==> src/rtl/y86_fetch_seq.sv <==
// y86_fetch_seq: byte-serial instruction fetch for the SEQ Y86-64 core.
// Reads one byte per mem_req/mem_ack handshake and returns decoded fields with a one-cycle strobe.
module y86_fetch_seq #(
    parameter logic [63:0] MEM_SIZE = 64'd4096
) (
    input  logic        clk,
    input  logic        rst_n,
    input  logic        pc_valid,
    input  logic [63:0] pc,
    output logic        ready,
    output logic        mem_req,
    output logic [63:0] mem_addr,
    input  logic [7:0]  mem_rdata,
    input  logic        mem_ack,
    input  logic        mem_err,
    output logic        out_valid,
    output logic [3:0]  icode,
    output logic [3:0]  ifun,
    output logic [3:0]  rA,
    output logic [3:0]  rB,
    output logic [63:0] valC,
    output logic [63:0] valP,
    output logic        instr_valid,
    output logic        imem_error
);

    // state | meaning
    // IDLE  | waiting for pc_valid, ready=1
    // BYTE0 | reading the icode/ifun byte at pc
    // REGS  | reading the rA/rB byte at pc+1
    // CONST | reading valC byte k (k=0..7)
    // DONE  | one-cycle out_valid, fields held
    typedef enum logic [2:0] {IDLE, BYTE0, REGS, CONST, DONE} state_t;

    state_t      state;
    logic [63:0] pc_q;
    logic [2:0]  k;
    logic [63:0] nxt_addr;
    logic        nxt_oor;
    logic        pc_oor;
    logic [3:0]  rd_hi;
    logic [3:0]  rd_lo;
    logic        need_regs;
    logic        need_const_only;

    function automatic logic [63:0] instr_len(input logic [3:0] ic);
        case (ic)
            4'h0, 4'h1, 4'h9:       instr_len = 64'd1;
            4'h2, 4'h6, 4'hA, 4'hB: instr_len = 64'd2;
            4'h7, 4'h8:             instr_len = 64'd9;
            4'h3, 4'h4, 4'h5:       instr_len = 64'd10;
            default:                instr_len = 64'd1;
        endcase
    endfunction

    // Every instruction's bytes are contiguous, so the next address is always the current one plus one.
    assign nxt_addr        = mem_addr + 64'd1;
    assign nxt_oor         = (nxt_addr >= MEM_SIZE);
    assign pc_oor          = (pc >= MEM_SIZE);
    assign rd_hi           = mem_rdata[7:4];
    assign rd_lo           = mem_rdata[3:0];
    assign need_regs       = rd_hi inside {4'h2, 4'h3, 4'h4, 4'h5, 4'h6, 4'hA, 4'hB};
    assign need_const_only = rd_hi inside {4'h7, 4'h8};

    always_ff @(posedge clk) begin
        if (!rst_n) begin
            state       <= IDLE;
            ready       <= 1'b1;
            mem_req     <= 1'b0;
            mem_addr    <= 64'd0;
            out_valid   <= 1'b0;
            icode       <= 4'h0;
            ifun        <= 4'h0;
            rA          <= 4'hF;
            rB          <= 4'hF;
            valC        <= 64'd0;
            valP        <= 64'd0;
            instr_valid <= 1'b1;
            imem_error  <= 1'b0;
            pc_q        <= 64'd0;
            k           <= 3'd0;
        end else begin
            out_valid <= 1'b0;
            case (state)
                IDLE: begin
                    if (pc_valid) begin
                        pc_q        <= pc;
                        k           <= 3'd0;
                        ready       <= 1'b0;
                        icode       <= 4'h0;
                        ifun        <= 4'h0;
                        rA          <= 4'hF;
                        rB          <= 4'hF;
                        valC        <= 64'd0;
                        valP        <= pc + 64'd1;
                        instr_valid <= 1'b1;
                        imem_error  <= 1'b0;
                        if (pc_oor) begin
                            imem_error <= 1'b1;
                            out_valid  <= 1'b1;
                            state      <= DONE;
                        end else begin
                            mem_req  <= 1'b1;
                            mem_addr <= pc;
                            state    <= BYTE0;
                        end
                    end
                end
                BYTE0: begin
                    if (mem_ack) begin
                        if (mem_err) begin
                            mem_req <= 1'b0; imem_error <= 1'b1; out_valid <= 1'b1; state <= DONE;
                        end else begin
                            icode       <= rd_hi;
                            ifun        <= rd_lo;
                            valP        <= pc_q + instr_len(rd_hi);
                            instr_valid <= (rd_hi < 4'hC);
                            if (need_regs || need_const_only) begin
                                if (nxt_oor) begin
                                    mem_req <= 1'b0; imem_error <= 1'b1; out_valid <= 1'b1; state <= DONE;
                                end else begin
                                    mem_addr <= nxt_addr;
                                    state    <= need_regs ? REGS : CONST;
                                end
                            end else begin
                                mem_req <= 1'b0; out_valid <= 1'b1; state <= DONE;
                            end
                        end
                    end
                end
                REGS: begin
                    if (mem_ack) begin
                        if (mem_err) begin
                            mem_req <= 1'b0; imem_error <= 1'b1; out_valid <= 1'b1; state <= DONE;
                        end else begin
                            rA <= rd_hi;
                            rB <= rd_lo;
                            if (icode inside {4'h3, 4'h4, 4'h5}) begin
                                if (nxt_oor) begin
                                    mem_req <= 1'b0; imem_error <= 1'b1; out_valid <= 1'b1; state <= DONE;
                                end else begin
                                    mem_addr <= nxt_addr;
                                    k        <= 3'd0;
                                    state    <= CONST;
                                end
                            end else begin
                                mem_req <= 1'b0; out_valid <= 1'b1; state <= DONE;
                            end
                        end
                    end
                end
                CONST: begin
                    if (mem_ack) begin
                        if (mem_err) begin
                            mem_req <= 1'b0; imem_error <= 1'b1; out_valid <= 1'b1; state <= DONE;
                        end else begin
                            valC[{k, 3'b000} +: 8] <= mem_rdata;
                            if (k == 3'd7) begin
                                mem_req <= 1'b0; out_valid <= 1'b1; state <= DONE;
                            end else if (nxt_oor) begin
                                mem_req <= 1'b0; imem_error <= 1'b1; out_valid <= 1'b1; state <= DONE;
                            end else begin
                                mem_addr <= nxt_addr;
                                k        <= k + 3'd1;
                            end
                        end
                    end
                end
                DONE: begin
                    ready <= 1'b1;
                    state <= IDLE;
                end
                default: state <= IDLE;
            endcase
        end
    end

endmodule
==> config.mk <==
export PLATFORM = asap7
export DESIGN_NAME = y86_fetch_seq
export DESIGN_NICKNAME = d
export VERILOG_FILES = /design/src/rtl/y86_fetch_seq.sv
export SDC_FILE = /design/constraint.sdc
export NUM_CORES = 1
export LEC_CHECK = 0
export ABC_AREA = 1
export BUFFER_PORTS_ARGS = -buffer_cell BUFx2_ASAP7_75t_R
export CORE_UTILIZATION = 54
export CORNER = TC
export CTS_CLUSTER_DIAMETER = 40
export CTS_CLUSTER_SIZE = 8
export DETAILED_ROUTE_END_ITERATION = 8
export PLACE_DENSITY = 0.8
export SLEW_MARGIN = 30
export SYNTH_ARGS = -nofsm -noshare
export SYNTH_HDL_FRONTEND = slang
export SYNTH_SLANG_ARGS = --single-unit
export TNS_END_PERCENT = 50
==> constraint.sdc <==
# times in ps, capacitances in fF
create_clock -name clk -period 428 [get_ports clk]
set_input_delay 107 -clock clk [delete_from_list [all_inputs] [get_ports clk]]
set_output_delay 107 -clock clk [all_outputs]
set_load 1 [all_outputs]
==> results.json, run 1 <==
{
  "status": "finished with violations",
  "violations": "setup timing",
  "reg2reg_depth": 19,
  "skew_ps": 10.5,
  "holdWs_ps": 51.4,
  "cts_num_sinks": 283,
  "worst_pin_slew_ps": 229,
  "post_dp_cell_area_um2": 322,
  "async_reset_ff_frac": 0,
  "worstPathArrival_ps": 548,
  "period_needed_ps": 472,
  "rrSetupSlack_ps": -44,
  "grt_start_max_net_pins": 95,
  "p_sw_uw": 790,
  "synthFlopType": "DFFHQNx1",
  "required_ps": 504,
  "root_buffer": "BUFx8",
  "synth-simple-area-share": 0.377,
  "combPwrFrac": 0.249,
  "use_m4": 0.0371,
  "min_path_cells": 2,
  "cts_buffer_depth": 3,
  "drtPass1Iterations": 4,
  "syn_area_um2": 277,
  "pin_count": 290,
  "chipWidth_um": 24.7,
  "synth-compound-area-share": 0.203,
  "critPathLaunchType": "flop",
  "core_area_um2": 507,
  "area_growth_pct": 22.7,
  "gp_congestion": 0.613,
  "viasPerCell": 7.52,
  "min_from": "pc[9]",
  "synth-xor-area-share": 0.0388,
  "p_leak_nw": 342,
  "setup_ws_ps": -43.9,
  "yosys-top-cells-area": "DFFHQNx1 (30%), NOR2x1 (9.0%), NAND2x1 (8.3%), AND2x2 (5.8%), INVx1 (5.3%)",
  "busiest_layer": "M2",
  "use_m2": 0.330,
  "wl_mm": 7.48,
  "grt_util_all_layers": 0.143,
  "synth_top_area_share": 0.297,
  "drtAntennaViolNets": 0,
  "drcViolationCount": 0,
  "drt_iter0_markers": 422,
  "yosys.cell_types.count": 39,
  "vdd_drop_max_uv": 3870,
  "synth_comb_area_leader": "simple AND/OR/NAND/NOR gates",
  "rr_endpoint": "mem_addr[50]",
  "p_seq_frac": 0.370,
  "ys_warn_count": 1,
  "syn-num-nets": 2462,
  "grt_pass1_wl_mm": 11.2,
  "synthCells": 2385,
  "synth_fa_ha_area_frac": 0,
  "regArea_um2": 82.5,
  "initial_core_util": 0.547,
  "clock_power_share": 0.381,
  "utilization": 0.671,
  "cts.clk_slew.worst_paths_ps": 10,
  "wl_per_cell_um": 2.41,
  "worstReg2RegStart": "mem_addr[16]",
  "switching_share": 0.295,
  "drv_slew": 0,
  "endpoint_kind": "flop",
  "gr-total-overflow": 0,
  "hp-class": "in2reg",
  "totalPowerFinal_mw": 2.67,
  "hold_viol": 0,
  "fin_area_um2": 340,
  "yosys_register_bits": 283,
  "dp_hpwl_mm": 5.72,
  "dieArea_um2": 608,
  "clock_latency_ps": 98,
  "fmax_ghz": 2.12,
  "htree_levels": 2,
  "vias": 23300,
  "hold_end": "pc_q[9]",
  "slew_headroom": 0.285,
  "grt_pass1_vias": 21200,
  "multiInputGateArea_um2": 172,
  "yosysMostFrequentCell": "INVx1",
  "synth_largest_area_cell": "DFFHQNx1",
  "die_y_um": 24.7,
  "worstSetupPathType": "reg2reg",
  "crit_path_max_fanout": 7,
  "layout-drive-gt1-share": 0.397,
  "nFillCells": 2518,
  "max-cap-violations": 0,
  "ctsHoldBuffers": 0,
  "cts_buffers": 41,
  "grt_setup_unrepaired": "true",
  "ys_top_cells_by_count": "INVx1 (335), NOR2x1 (284), DFFHQNx1 (283)",
  "rows": 83,
  "internal_power_mw": 1.88,
  "antenna_cells": 0,
  "setup_violations": 73,
  "tritoncts": "built",
  "nNetsFinal": 3010,
  "io_buffers": 289,
  "ys_seq_area_frac": 0.297,
  "power_density_nw_per_um2": 7860,
  "syn_area_per_cell_um2": 0.116,
  "fin_crit_sh": 1.10,
  "use_m3": 0.291
}
-- stage by stage --
| stage | TNS [ps] | cells | setup slack, ps |
|---|---|---|---|
| after detailed placement | -3043 | 3035 | -37.8 |
| final | -2641 | 3101 | -43.9 |
| after global routing | -3511 | 3101 | -54.9 |
| after CTS | -2065 | 3086 | -33.8 |
| after floorplan | -2328 | 2385 | -36.8 |
| after global placement | -2559 | 3035 | -35.0 |
-- repair_timing --
action / in CTS / in global routing
setup buffers: 6 / 15
pin swaps: 31 / 37
endpoints found under the setup margin: 73 / 75
cloned: 0 / 2
gates resized for setup: 11 / 17
-- worst max-delay path by stage --
| stage | depth (start not counted) | start | endpoint |
|---|---|---|---|
| after CTS | 18 | mem_addr[3] | k[1] |
| after global placement | 15 | mem_rdata[5] | valP[34] |
| final | 19 | mem_addr[16] | mem_addr[50] |
| after detailed placement | 14 | mem_rdata[5] | valP[38] |
| after global routing | 19 | mem_addr[3] | mem_addr[50] |
| after floorplan | 16 | mem_addr[0] | mem_addr[22] |
-- flip-flops by register name (all words and copies together) (netlist names) --
register / cells
k: 3
valC: 64
rB: 4
ifun: 4
mem_addr: 64
pc_q: 64
imem_error: 1
rA: 4
state: 3
mem_req: 1
valP: 64
icode: 4
out_valid: 1
ready: 1
instr_valid: 1
-- worst max-delay path, stage by stage (launching register included) --
cell      delay (ps)
DFFHQNx1          65
NOR2x1            27
NAND2x1           27
NOR2x1            23
NAND2x1           21
INVx1             12
NAND2x1           24
NOR2x1            18
NOR2x1            15
NOR2x1            14
NAND2x1           15
NOR2x1            16
NAND2x1           22
NOR3x2            23
INVx3             11
AOI21x1           19
INVx5             23
BUFx12f           24
BUFx12f           20
AND3x4            25
-- cell usage in the layout (no fill, tap or decap), drive strengths merged, types with 42 or more instances in the layout --
master  count
DFFHQN    283
INV       339
XOR2       42
AND2      185
AND3      192
OR3        47
BUF       649
AOI21      89
OA21       90
NAND2     276
AO21      163
NOR2      297
OA211      75
-- metal layers --
| layer | part of all wire | wire, um |
|---|---|---|
| M2 | 0.35 | 2600 |
| M3 | 0.48 | 3620 |
| M4 | 0.13 | 977 |
| M5 | 0.039 | 291 |
| M6 | 0 | 0 |
| M7 | 0 | 0 |
-- power by group through the flow --
stage,Clock [mW],Sequential (mW),Combinational (mW)
after detailed placement,0,1.01,0.633
after floorplan,0,0.994,0.473
after global placement,0,1.01,0.628
final,1.02,0.990,0.665
after global routing,1.05,0.993,0.696
after CTS,1.02,0.989,0.646
-- cells by family after synthesis --
| group | count (synthesis) |
|---|---|
| flip-flops | 283 |
| AO/OA/AOI/OAI | 512 |
| buffers and inverters | 440 |
| AND/OR/NAND/NOR | 1083 |
| XOR/XNOR | 67 |
-- final cells by class --
type                    count  area share
clock buffers              43      0.0387
repair buffers            606       0.151
well taps                 166      0.0142
clock inverters             2     0.00240
multi-input cells        1662       0.507
inverters                 339      0.0442
flip-flops and latches    283       0.243
No activity file was read; power rests on OpenSTA's default activity.
==> inputs of run 2 (changes only) <==
ABC_CLOCK_PERIOD_IN_PS = 428   (was unset)
PLACE_DENSITY = 0.82   (was 0.8)
==> run 2 against run 1 <==
Final area down 0.72%. The flow still finishes with violations (setup timing). Flip-flop and latch count did not move. Worst hold slack improved by 0.18 ps. Via count is 1.1% lower. Highest routed layer is now M6. Wire length is 1.5% lower. Sequential power hardly changed. Combinational power down 2%.
==> results.json, run 2 (synthesized netlist as in run 1, its figures left out) <==
{
  "status": "finished with violations",
  "violations": "setup timing",
  "chipWidth_um": 24.7,
  "rows": 83,
  "antenna_cells": 0,
  "grt_setup_unrepaired": "true",
  "crit_chain": "NOR2x1 > NAND2x2 > BUFx3 > NOR2x1 > NAND2x1 > NOR2x1 > AND2x2 > NOR2x1 > NOR2x1 > NAND2x1 > NOR2x1 > NAND2x2 > NOR3x2 > INVx3 > AOI21x1 > INVx5 > BUFx6f > AND3x4",
  "gp_congestion": 0.621,
  "drtPass1Iterations": 4,
  "vdd_drop_max_uv": 4450,
  "period_needed_ps": 470,
  "fmax_ghz": 2.13,
  "drt_iter0_markers": 491,
  "root_buffer": "BUFx8",
  "nNetsFinal": 2996,
  "worstReg2RegStart": "mem_addr[15]",
  "cts_buffer_depth": 3,
  "hold_viol": 0,
  "vias": 23100,
  "hp-class": "in2reg",
  "grt_pass1_wl_mm": 11.2,
  "drtAntennaViolNets": 0,
  "final_cells": 3087,
  "drv_slew": 0,
  "place_inst": 3027,
  "required_ps": 505,
  "setup_violations": 73,
  "multiInputGateArea_um2": 172,
  "wl_mm": 7.37,
  "dieArea_um2": 608,
  "drcViolationCount": 0,
  "nFillCells": 2468,
  "grt_pass1_vias": 21400,
  "layout-drive-gt1-share": 0.393,
  "crit_path_max_fanout": 12,
  "slew_headroom": 0.372,
  "setup_ws_ps": -41.8,
  "fin_area_um2": 338,
  "worst_pin_slew_ps": 201,
  "viasPerCell": 7.48,
  "dp_hpwl_mm": 5.64,
  "cts_num_sinks": 283,
  "max-cap-violations": 0,
  "dp_slack_ps": -33.4,
  "critPathLaunchType": "flop",
  "worstPathArrival_ps": 546,
  "crit_family": "simple AND/OR/NAND/NOR gates",
  "final_cell_mix": "INVx1 (332), BUFx2 (288), DFFHQNx1 (283), BUFx3 (283), NOR2x1 (282)",
  "fin_crit_sh": 1.10,
  "startpoint": "mem_addr[15]",
  "min_from": "pc[9]",
  "slowest_stage": "DFFHQNx1",
  "io_buffers": 289,
  "worstSetupPathType": "reg2reg",
  "totalPowerFinal_mw": 2.64,
  "fin_tns_setup_ps": -2468,
  "wl_per_cell_um": 2.39,
  "pin_count": 290,
  "gr-total-overflow": 0,
  "cpPeakStageDelay_ps": 66,
  "core_area_um2": 507,
  "htree_levels": 2,
  "ctsHoldBuffers": 0,
  "path_buf_inv": 4,
  "die_y_um": 24.7,
  "p_leak_nw": 336,
  "initial_core_util": 0.547,
  "cts.clk_slew.worst_paths_ps": 10,
  "holdWs_ps": 51.6,
  "tritoncts": "built",
  "power_density_nw_per_um2": 7830,
  "final_common_cell": "INVx1",
  "regArea_um2": 82.5,
  "grt_util_all_layers": 0.142,
  "crit_path_frequent_cell": "NOR2x1",
  "endpoint_kind": "flop",
  "post_dp_cell_area_um2": 322,
  "grt_start_max_net_pins": 129,
  "cts_buffers": 41,
  "utilization": 0.666,
  "area_growth_pct": 21.8,
  "clock_latency_ps": 99,
  "skew_ps": 11.8
}
run 2: cell types whose count changed in the layout (fill, tap and decap cells not counted), sizes merged:
cell | previous run | this run
CKINVDC | 2 | 1
INV | 339 | 341
BUF | 649 | 634
run 2: worst reg2reg max path, stage delays in order (launching register included):
cell	delay (ps)
DFFHQNx1	66
NOR2x1	30
NAND2x2	19
BUFx3	25
NOR2x1	14
NAND2x1	23
NOR2x1	22
AND2x2	27
NOR2x1	12
NOR2x1	13
NAND2x1	17
NOR2x1	20
NAND2x2	17
NOR3x2	21
INVx3	12
AOI21x1	19
INVx5	29
BUFx6f	34
AND3x4	31
run 2: final timing paths:
path,end,slack (ps),cells past startpoint
worst min-delay path,pc_q[9],52,2
worst max-delay path,mem_addr[23],-42,18
worst min register to register,valP[32],62,1
worst max register to register,mem_addr[23],-42,18
run 2: power breakdown:
group	internal, mW	switching (mW)	leakage (nW)
clock network	0.642	0.361	21.2
registers	0.919	0.0710	63.0
logic	0.299	0.352	252
total	1.86	0.784	336
run 2: metal layers:
layer | vias to the layer above | GRT usage | wire length, um
M6 | 0 | 0 | 3
M7 | - | 0 | 0
M2 | 12300 | 0.320 | 2570
M3 | 1697 | 0.288 | 3550
M5 | 2 | 0.0431 | 327
M1 | 8865 | - | -
M4 | 260 | 0.0402 | 927
run 2: what timing repair did:
item	in CTS	in global routing
hold endpoints to repair	0	0
pin swaps	25	5
endpoints found under the setup margin	73	73
setup buffers	10	3
gates resized for setup	6	6
run 2: area by class of cell:
cell class | instances | share of cell area
clock inverter | 3 | 0.00216
inverter | 339 | 0.0445
sequential | 283 | 0.244
multi-input combinational | 1662 | 0.510
timing repair buffer | 592 | 0.147
tap | 166 | 0.0143
clock buffer | 42 | 0.0381
==> inputs of run 3 (changes only) <==
SETUP_SLACK_MARGIN = 30.0   (was unset)
==> run 3 against run 2 <==
Cell count is 0.39% higher. Critical endpoint is now mem_addr[7]. The run still ends with setup timing unresolved. Clock skew is 1.8 ps lower. Die area stayed put. Final area is 0.98% higher. Global-route usage hardly changed. Clock power hardly changed. Register-to-register slack hardly changed. Core utilization is 0.65 points higher. Sequential power hardly changed. Worst setup slack better by 1.0 ps. Count of clock-buffer cells in the layout stayed put. Critical path depth stayed put.
==> results.json, run 3 (synthesized netlist as in run 1, its figures left out) <==
{
  "status": "finished with violations",
  "violations": "setup timing",
  "ctsHoldBuffers": 0,
  "cts_buffer_depth": 3,
  "cts.clk_slew.worst_paths_ps": 11,
  "drcViolationCount": 0,
  "final_cell_mix": "INVx1 (329), BUFx2 (288), BUFx3 (288)",
  "m3WireLength_mm": 3.70,
  "gr-total-overflow": 0,
  "fmax_ghz": 2.13,
  "hp-class": "in2reg",
  "tritoncts": "built",
  "cts_num_sinks": 283,
  "drtPass1Iterations": 4,
  "required_ps": 505,
  "viasPerCell": 7.47,
  "crit_path_max_fanout": 12,
  "root_buffer": "BUFx8",
  "slew_headroom": 0.272,
  "clock_latency_ps": 98,
  "fin_tns_setup_ps": -2633,
  "nNetsFinal": 3008,
  "dieArea_um2": 608,
  "setup_violations": 73,
  "wl_m2_mm": 2.56,
  "p_leak_nw": 342,
  "io_buffers": 289,
  "vdd_drop_max_uv": 4350,
  "setup_ws_ps": -40.8,
  "core_area_um2": 507,
  "slowest_stage": "DFFHQNx1",
  "crit_path_frequent_cell": "NOR2x1",
  "nFillCells": 2439,
  "holdWs_ps": 50.3,
  "vias": 23200,
  "chipWidth_um": 24.7,
  "fin_area_um2": 341,
  "wl_m4_um": 919,
  "layout-drive-gt1-share": 0.400,
  "worst_pin_slew_ps": 233,
  "initial_core_util": 0.547,
  "area_growth_pct": 23.0,
  "hold_viol": 0,
  "critPathLaunchType": "flop",
  "drt_iter0_markers": 436,
  "dp_hpwl_mm": 5.77,
  "rows": 83,
  "grt_setup_unrepaired": "true",
  "cts_buffers": 41,
  "final_common_cell": "INVx1",
  "endpoint_kind": "flop",
  "dp_slack_ps": -41.0,
  "grt_util_all_layers": 0.142,
  "worstSetupPathType": "reg2reg",
  "gp_congestion": 0.607,
  "cpPeakStageDelay_ps": 67,
  "skew_ps": 9.99,
  "max-cap-violations": 0,
  "htree_levels": 2,
  "wl_mm": 7.42,
  "grt_pass1_vias": 21200,
  "grt_pass1_wl_mm": 11.2,
  "wl_per_cell_um": 2.40,
  "crit_chain": "NOR2x1 > NAND2x1 > NOR2x2 > NAND2x2 > NOR2x2 > BUFx3 > AOI21x1 > NOR2x1 > NOR2x1 > NAND2x1 > NOR2x1 > NAND2x2 > NOR3x2 > INVx3 > AOI21x1 > BUFx3 > OA21x2 > OA21x2",
  "drv_slew": 0,
  "drtAntennaViolNets": 0,
  "die_y_um": 24.7,
  "fin_crit_sh": 1.10,
  "worstPathArrival_ps": 546,
  "power_density_nw_per_um2": 7860,
  "pin_count": 290,
  "period_needed_ps": 469,
  "grt_start_max_net_pins": 64,
  "utilization": 0.673,
  "post_dp_cell_area_um2": 323,
  "antenna_cells": 0
}
==> run 3: cell count changes in the layout (fill, tap and decap cells not counted), moves of 2 or more <==
cell     previous run  this run
BUFx3             283       288
INVx2               3         6
BUFx10              3         0
NAND2x2            16        22
AND3x1            141       139
NAND2x1           260       254
AND3x4             50        52
INVx1             332       329
INVx8               2         0
BUFx24              3         1
BUFx12f             0        10
==> run 3: metal layers <==
metal | global-route usage | part of all wire
M4 | 0.0386 | 0.12
M2 | 0.315 | 0.34
M5 | 0.0313 | 0.033
M3 | 0.304 | 0.50
M7 | 0 | 0
M6 | 0 | 0
==> run 3: final cells by class <==
class,instances,area (um2),share of cell area
clock inverters,3,1.37,0.00402
repair buffers,604,51.4,0.151
clock buffers,42,12.9,0.0377
flip-flops and latches,283,82.5,0.242
well taps,166,4.84,0.0142
multi-input cells,1662,173,0.507
inverters,339,15.1,0.0441
==> run 3: power by group <==
group | internal (mW) | leakage [nW] | total (mW) | switching, mW
clock | 0.647 | 21.5 | 1.02 | 0.371
combinational | 0.317 | 257 | 0.674 | 0.357
sequential | 0.918 | 63.1 | 0.988 | 0.0698
total | 1.88 | 342 | 2.68 | 0.798
==> run 3: per-stage QoR <==
| stage | std cells | total power [mW] |
|---|---|---|
| after detailed placement | 3035 | 1.65 |
| final | 3099 | 2.68 |
| after CTS | 3094 | 2.67 |
| after global placement | 3035 | 1.64 |
| after floorplan | 2385 | 1.47 |
| after global routing | 3099 | 2.75 |
==> run 3: critical path, delay by kind of cell (launching register included) <==
kind,cells,cell delay (ps)
and+or+nand+nor,11,215
AOI/OAI and AO/OA,4,88
buffers and inverters,3,70
DFF,1,67
==> run 3: worst paths after layout <==
check               from     endpoint  slack (ps)  cells past startpoint
max reg2reg  mem_addr[4]  mem_addr[7]         -41                     18
min                pc[9]      pc_q[9]          50                      2
min reg2reg      valP[8]      valP[8]          62                      1
max          mem_addr[4]  mem_addr[7]         -41                     18
==> run 3: timing repair <==
item                                    in CTS  in global routing
endpoints found under the setup margin      76                103
setup buffers                               12                  4
gates cloned                                 2                  1
pin swaps                                   24                 22
resized for setup                           23                 10
